### src/rtl/mio_bus_resp_if.sv
// MIO request/response bundle between the CPU (master) and responder (slave).
// Carries mem_req/mem_w/addr/data_in down and data_out/MIO_ready back up.
interface mio_bus_resp_if;
  logic        mem_req;
  logic        mem_w;
  logic [31:0] addr;
  logic [31:0] data_in;
  logic [31:0] data_out;
  logic        MIO_ready;

  modport master (
    output mem_req,
    output mem_w,
    output addr,
    output data_in,
    input  data_out,
    input  MIO_ready
  );

  modport slave (
    input  mem_req,
    input  mem_w,
    input  addr,
    input  data_in,
    output data_out,
    output MIO_ready
  );
endinterface

### src/rtl/mio_bus_resp.sv
// MIO bus responder: decodes CPU loads/stores to word RAM, GPIO, countdown timer.
// Ports: clk, reset (async low), bus (slave: req/w/addr/data_in -> data_out/
// MIO_ready), ram_addr/ram_din/ram_we/ram_dout, led_out, sw_in, cnt_done.
// Define MIO_BUS_ERR_EN to add a bus_err output flagging unmapped accesses.
module mio_bus_resp #(
  parameter int RAM_AW   = 10,
  parameter int RAM_WAIT = 2,
  parameter int LED_W    = 16,
  parameter int SW_W     = 16
) (
  input  logic              clk,
  input  logic              reset,
  mio_bus_resp_if.slave     bus,
  output logic [RAM_AW-1:0] ram_addr,
  output logic [31:0]       ram_din,
  output logic              ram_we,
  input  logic [31:0]       ram_dout,
  output logic [LED_W-1:0]  led_out,
  input  logic [SW_W-1:0]   sw_in,
  output logic              cnt_done
`ifdef MIO_BUS_ERR_EN
  ,
  output logic              bus_err
`endif
);

  typedef enum logic [1:0] {
    S_IDLE,
    S_WAIT,
    S_RESP
  } state_t;

  typedef enum logic [1:0] {
    R_RAM,
    R_GPIO,
    R_TMR,
    R_NONE
  } rgn_t;

  localparam logic [3:0] WAIT_INIT = 4'(RAM_WAIT - 1);

  state_t      state;
  rgn_t        rgn;
  rgn_t        cur_rgn;
  logic        cur_w;
  logic [3:0]  wcnt;
  logic        ready_q;
  logic        we_q;
  logic [31:0] dout_q;
  logic [31:0] rd_mux;
  logic [31:0] sw_ext;
  logic [31:0] tmr;
  logic        commit;
  logic        unused_ok;

  assign ram_addr      = bus.addr[RAM_AW+1:2];
  assign ram_din       = bus.data_in;
  assign ram_we        = we_q;
  assign bus.data_out  = dout_q;
  assign bus.MIO_ready = ready_q;
  assign cnt_done      = (tmr == '0);

  assign unused_ok = ^{bus.addr[27:RAM_AW+2], bus.addr[1:0]};

`ifdef MIO_BUS_ERR_EN
  // cur_rgn is stable through RESP, so this pulses exactly with MIO_ready.
  assign bus_err = ready_q & (cur_rgn == R_NONE);
`endif

  always_comb begin
    rgn = R_NONE;
    unique case (1'b1)
      (bus.addr[31:28] == 4'h0): rgn = R_RAM;
      (bus.addr[31:28] == 4'hE): rgn = R_GPIO;
      (bus.addr[31:28] == 4'hF): rgn = R_TMR;
      default:                   rgn = R_NONE;
    endcase
  end

  always_comb begin
    sw_ext = '0;
    sw_ext[SW_W-1:0] = sw_in;
  end

  always_comb begin
    rd_mux = '0;
    unique case (rgn)
      R_RAM:   rd_mux = ram_dout;
      R_GPIO:  rd_mux = sw_ext;
      R_TMR:   rd_mux = tmr;
      default: rd_mux = '0;
    endcase
  end

  always_ff @(posedge clk or negedge reset) begin
    if (!reset) begin
      state   <= S_IDLE;
      wcnt    <= '0;
      ready_q <= 1'b0;
      we_q    <= 1'b0;
      dout_q  <= '0;
      cur_rgn <= R_NONE;
      cur_w   <= 1'b0;
    end else begin
      ready_q <= 1'b0;
      we_q    <= 1'b0;
      unique case (state)
        S_IDLE: begin
          if (bus.mem_req) begin
            cur_rgn <= rgn;
            cur_w   <= bus.mem_w;
            if (rgn == R_RAM) begin
              state <= S_WAIT;
              wcnt  <= WAIT_INIT;
            end else begin
              state   <= S_RESP;
              ready_q <= 1'b1;
              dout_q  <= rd_mux;
            end
          end
        end
        S_WAIT: begin
          if (wcnt == '0) begin
            state   <= S_RESP;
            ready_q <= 1'b1;
            we_q    <= cur_w;
            dout_q  <= ram_dout;
          end else begin
            wcnt <= wcnt - 4'd1;
          end
        end
        S_RESP:  state <= S_IDLE;
        default: state <= S_IDLE;
      endcase
    end
  end

  // IO stores take effect on the edge that ends the response cycle.
  assign commit = (state == S_RESP) & cur_w;

  always_ff @(posedge clk or negedge reset) begin
    if (!reset) begin
      led_out <= '0;
    end else if (commit && cur_rgn == R_GPIO) begin
      led_out <= bus.data_in[LED_W-1:0];
    end
  end

  // A load wins over the decrement on the same edge.
  always_ff @(posedge clk or negedge reset) begin
    if (!reset) begin
      tmr <= '0;
    end else if (commit && cur_rgn == R_TMR) begin
      tmr <= bus.data_in;
    end else if (tmr != '0) begin
      tmr <= tmr - 32'd1;
    end
  end

endmodule

### src/flat_wrapper.sv
// flat-port wrapper written by rule: the top's interface ports become plain ports
module mio_bus_resp_flat 
#(
  parameter int RAM_AW   = 10,
  parameter int RAM_WAIT = 2,
  parameter int LED_W    = 16,
  parameter int SW_W     = 16
)
  (clk, reset, ram_addr, ram_din, ram_we, ram_dout, led_out, sw_in, cnt_done, bus_mem_req, bus_mem_w, bus_addr, bus_data_in, bus_data_out, bus_MIO_ready);
  mio_bus_resp_if bus_i ();
  input  logic clk;
  input  logic reset;
  output logic [RAM_AW-1:0] ram_addr;
  output logic [31:0] ram_din;
  output logic ram_we;
  input  logic [31:0] ram_dout;
  output logic [LED_W-1:0] led_out;
  input  logic [SW_W-1:0] sw_in;
  output logic cnt_done;
  input wire logic [$bits(bus_i.mem_req)-1:0] bus_mem_req;
  input wire logic [$bits(bus_i.mem_w)-1:0] bus_mem_w;
  input wire logic [$bits(bus_i.addr)-1:0] bus_addr;
  input wire logic [$bits(bus_i.data_in)-1:0] bus_data_in;
  output wire logic [$bits(bus_i.data_out)-1:0] bus_data_out;
  output wire logic [$bits(bus_i.MIO_ready)-1:0] bus_MIO_ready;
  assign bus_i.mem_req = bus_mem_req;
  assign bus_i.mem_w = bus_mem_w;
  assign bus_i.addr = bus_addr;
  assign bus_i.data_in = bus_data_in;
  assign bus_data_out = bus_i.data_out;
  assign bus_MIO_ready = bus_i.MIO_ready;
  mio_bus_resp #(.RAM_AW(RAM_AW), .RAM_WAIT(RAM_WAIT), .LED_W(LED_W), .SW_W(SW_W)) u_core (.clk(clk), .reset(reset), .bus(bus_i), .ram_addr(ram_addr), .ram_din(ram_din), .ram_we(ram_we), .ram_dout(ram_dout), .led_out(led_out), .sw_in(sw_in), .cnt_done(cnt_done));
endmodule
### config.mk
export PLATFORM = ihp-sg13g2
export DESIGN_NAME = mio_bus_resp_flat
export DESIGN_NICKNAME = d
export VERILOG_FILES = /design/src/rtl/mio_bus_resp_if.sv /design/src/rtl/mio_bus_resp.sv /design/src/flat_wrapper.sv
export SDC_FILE = /design/constraint.sdc
export NUM_CORES = 1
export LEC_CHECK = 0
export ABC_AREA = 1
export BUFFER_PORTS_ARGS = -buffer_cell sg13g2_buf_2
export CAP_MARGIN = 10
export CORE_MARGIN = 20
export CORE_UTILIZATION = 50
export DETAILED_ROUTE_END_ITERATION = 12
export PLACE_DENSITY = 0.82
export SYNTH_ARGS = -nofsm -noshare
export SYNTH_HDL_FRONTEND = slang
export SYNTH_SLANG_ARGS = --single-unit
### constraint.sdc
create_clock -name clk -period 2.3 [get_ports clk]
set_input_delay 0.23 -clock clk [delete_from_list [all_inputs] [get_ports clk]]
set_output_delay 0.23 -clock clk [all_outputs]
set_load 0.02 [all_outputs]
# [Yosys cells after proc, flatten, opt, wreduce, memory -nomap -nowiden]
# Cells that the tools add are included.
[classes] bitwise_logic=1 eq_ne=13 n_addsub=2 reduce_logical=14 mux=22
[ops] op="$mux 32" count=5
[ops] op="$pmux 32 s2" count=2
[ops] op="$logic_not 32->1" count=1
[ops] op="$reduce_bool 32->1" count=1
[ops] op="$sub 32x1->32 const B" count=1
[ops] op="$mux 4" count=3
[ops] op="$eq 4x4->1 const B" count=2
[ops] op="$logic_not 4->1" count=2
[ops] op="$pmux 4 s2" count=1
[ops] op="$reduce_and 4->1" count=2
[ops] op="$eq 2x1->1 const B" count=3
[ops] op="$eq 2x2->1 const B" count=3
[ops] op="$mux 2" count=3
[ops] op="$ne 2x2->1 const B" count=3
[ops] op="$pmux 2 s3" count=1
[ops] op="$mux 1" count=5
[ops] op="$logic_not 2->1" count=2
[ops] op="$ne 2x1->1 const B" count=2
[ops] op="$pmux 2 s2" count=1
[ops] op="$reduce_and 2->1" count=2
[ops] op="$reduce_bool 2->1" count=2
[ops] op="$sub 4x1->4 const B" count=1
[ops] op="$logic_and 1x1->1" count=2
[ops] op="$pmux 1 s2" count=1
[ops] op="$and 1x1->1" count=1
[totals] out_inout_bits=93 input_bits=116 wordCells=61 regBits=91

# [Logic depth before layout (Yosys ltp)]
[logic_depth] depth_word=7 mapped_depth=14 ltp_nobuf=14

# [Worst setup path after synthesis]
# OpenSTA, ideal clock, no wires.
[synth_timing] path_type="register to register" startpoint="register u_core.tmr[0]" endpoint="register u_core.tmr[17]" period_less_slack_ns=2.054 arrival_ns=1.934 required_time_ns=2.181 slack_ns=0.246 setup_time_ns=0.119 path_buffers=2 stages_incl_launch_ff=15 cell_sequence="dfrbpq_1 nor2_2 nand4_1 nor3_2 nand4_1 nor3_2 nand4_1 buf_4 nor3_2 nand3_1 nor2_2 nand2_2 nor2_2 buf_8 nor2_1"
[synth_between] elab_chain_cells=3 elab_cells_between_ends=5 cone_classes="add/sub: 1; mux: 2; reduce/logical: 2"
[synth_lines] element="start: declaration" line="mio_bus_resp.sv:52" text="logic [31:0] tmr;"
[synth_lines] element="start signal: assignment" line="mio_bus_resp.sv:154" text="tmr <= bus.data_in;"
[synth_lines] element="start signal: assignment" line="mio_bus_resp.sv:156" text="tmr <= tmr - 32'd1;"
[synth_lines] element="$sub 32x1->32" line="mio_bus_resp.sv:156"
[synth_lines] element="$mux 32" line="mio_bus_resp.sv:155" text="end else if (tmr != '0) begin"
[synth_lines] element="$mux 32" line="mio_bus_resp.sv:153" text="end else if (commit && cur_rgn == R_TMR) begin"
# Several ways; a longest one is shown, not always the timed one. The select of a mux whose other input is x is not followed.
# A chain may end at the register's enable or synchronous reset.

# [Worst setup path after layout]
[layout_timing] startpoint="register u_core.tmr[1]" endpoint="output cnt_done"
[layout_between] elab_chain_cells=1
[layout_lines] element="$logic_not 32->1" line="mio_bus_resp.sv:61" text="assign cnt_done = (tmr == '0);"
[layout_lines] element="end: declaration" line="flat_wrapper.sv:19" text="output logic cnt_done;"
# No other way between the ends.

==> flow_summary.yaml <==
placement:
  hpwlAfterDp_um: 17000
  placed_cell_area_um2: 9977
  place_congestion: 0.5808
  port_buffers: 170
  dp_slack_ns: 0.1106
worst_setup_path:
  worstPathArrival_ns: 1.97
  cp.required_ns: 2.07
  path_class: "register to output port"
  end_kind: "output port"
  start_kind: "register"
  worstPathMaxFanout: 3
layout:
  final_common_cell: "buf_2"
  nNetsFinal: 849
  finalInstanceArea_um2: 10490
  antenna_cells: 0
  synthToLayoutAreaGrowth_pct: 22.40
  drive_gt1_share_pct: 27.17
  layout_common_cells: "buf_2, dfrbpq_1, nand2_1"
clocking:
  insertion_delay_ns: 0.34
  hold_buffers: 0
  clock-root-buffer: "buf_4"
  cts_max_level: 4
  cts_buffer_depth: 2
  cts_tree: "built"
  clk_pin_slew_ns: 0.04
  cts_buffers: 17
  cts_sinks: 91
yosys:
  seq_area_frac_synth_pct: 52.02
  synth_xor_area_share_pct: 1.524
  synth_compound_area_share_pct: 18.12
  syn_avg_cell_area_um2: 15.78
  synth_mux_area_share_pct: 3.176
  syn_area_um2: 8569
  synth-simple-area-share_pct: 15.92
  synth_warnings: 1
  synthCells: 543
  synth_comb_area_leader: "compound AO/OA/AOI/OAI gates"
  syn-num-nets: 659
  ys_types: 28
  synth-seq-cells: 91
detailed_routing:
  drt-initial-drc-count: 216
  drc: 0
  vias: 4379
  routed-wl-metal4_um: 754
  drt_pass1_iterations: 4
  routed_wl_um: 20700
  antenna_left: 0
  routed_via_density: 5.950
  wl_metal2_um: 10460
  post_drt_wl_per_cell_um: 28.12
  wl_metal3_um: 9471
grt:
  grt_overflow: 0
  grt_pass1_wl_um: 30580
  antenna_found_initial: 0
  grt_pass1_vias: 4523
  grt_max_degree: 17
  grt_usage_pct: 9.440
floorplanning:
  die_w_um: 170.9
  rows: 33
  taps: 0
  core_um2: 16290
  ioPinCount: 209
  die_area_um2: 29210
  fp.dieH_um: 170.9
  initial_core_util_pct: 52.62
sta:
  slew_violations: 0
  min_period_over_period_pct: 95.58
  drv_fanout: 1
  timing.slew.headroom_pct: 82.55
  worstMarginPinSlew_ns: 0.4375
  fin_crit_ns: 2.198
  setup_ws_ns: 0.1016
  fmax_mhz: 454.9
  hold_viol_final: 0
  finalSetupViolCount: 0
  whs_ns: 0.07409
  skew_ns: 0.006825
status:
  violations: "max-fanout violations"
  outcome: "complete, but fails checks"
flow_run:
  drv_cap: 0
pwr:
  total_power_w: 0.005274
  power.density_nw_per_um2: 502.8
  ir_drop_mv: 6.483
  p_leak_nw: 433.9
min_path:
  hp-class: "input port to register"
==> worst max-delay path, stage by stage (launching register included) <==
cell	delay, ns
dfrbpq_1	0.19
nor2_2	0.09
nand4_1	0.16
nor3_2	0.12
nand4_1	0.17
nor3_2	0.12
nand4_1	0.17
nor3_2	0.15
nand3_1	0.14
nor2_2	0.09
nand2_2	0.06
inv_1	0.05
buf_2	0.10
==> cells by family (layout without fill, tap and decap cells) <==
family / after synthesis / in the layout
muxes: 15 / 15
and+or+nand+nor: 167 / 167
AOI/OAI and AO/OA: 150 / 150
buffers and inverters: 111 / 304
DFF: 91 / 91
xor gates and xnor gates: 9 / 9
==> synthesized netlist by cell type (all sizes together) <==
library cell  instances  area, um2
and2                  2      18.14
nand2b                5      45.36
nand3b                1      12.70
xnor2                 6      87.09
nor2b                 2      18.14
a21oi                56      518.9
nand2                88      642.3
nor4                  3      32.66
mux2                 15      272.2
xor2                  3      43.55
nor3                 10      119.8
dfrbpq               91       4458
a22oi                 5      54.24
a21o                 25      317.5
nand4                 4      43.55
o21ai                49      444.5
a221oi               15      217.7
inv                  39      212.3
nand3                21      190.5
nor2                 30      228.6
buf                  72      578.8
and3                  1      12.70
==> through the flow <==
stage	setup TNS (ns)	utilization (%)	cells
floorplan	0	-	543
finish	0	64.41	736
CTS	0	64.19	732
global placement	0	61.26	702
global route	-0.04651	64.41	736
detailed placement	0	61.26	702
==> power by group <==
| part | internal [W] | total [W] | switching [W] |
|---|---|---|---|
| Sequential | 0.00288 | 0.00315 | 0.000270 |
| Combinational | 0.000546 | 0.00120 | 0.000650 |
| Clock | 0.000531 | 0.000929 | 0.000398 |
==> path summary, 6_finish.rpt <==
kind,start,endpoint,slack [ns],cells past startpoint
setup / recovery,u_core.tmr[1],cnt_done,0.10,12
hold / removal,bus_data_in[31],u_core.tmr[31],0.07,3
setup reg to reg,u_core.tmr[1],u_core.tmr[24],0.16,17
hold reg to reg,u_core.wcnt[3],u_core.ram_we,0.26,1
max in group asynchronous,reset,u_core.wcnt[1],1.39,4
min in group asynchronous,reset,u_core.led_out[14],0.13,1
==> repair_timing <==
| item | in CTS | in global routing |
|---|---|---|
| pin swaps | 6 | 8 |
| gates cloned | 0 | 0 |
| endpoints found under the hold margin | 0 | 0 |
| setup buffers | 8 | 4 |
| gates resized for setup | 0 | 2 |
| setup endpoints to repair | 1 | 8 |
==> routing by layer <==
layer,part of all wire (%),track usage (%)
Metal5,0.063,0
Metal4,3.6,0.3466
Metal3,46,15.49
Metal2,51,22.78
==> state kept, by name (all words and copies together), names as in the netlist <==
name,flops
u_core.ram_we,1
u_core.tmr,32
u_core.bus.MIO_ready,1
u_core.led_out,16
u_core.state,2
u_core.bus.data_out,32
u_core.cur_rgn,2
u_core.wcnt,4
u_core.cur_w,1
==> final cells by class <==
type	instances	area [um2]
Clock inverter	5	27.22
Multi-Input combinational cell	341	3324
Fill cell	807	5797
Sequential cell	91	4460
Timing Repair Buffer	243	2074
Clock buffer	17	391.9
Inverter	39	212.3
No activity file was read; power rests on OpenSTA's default activity.
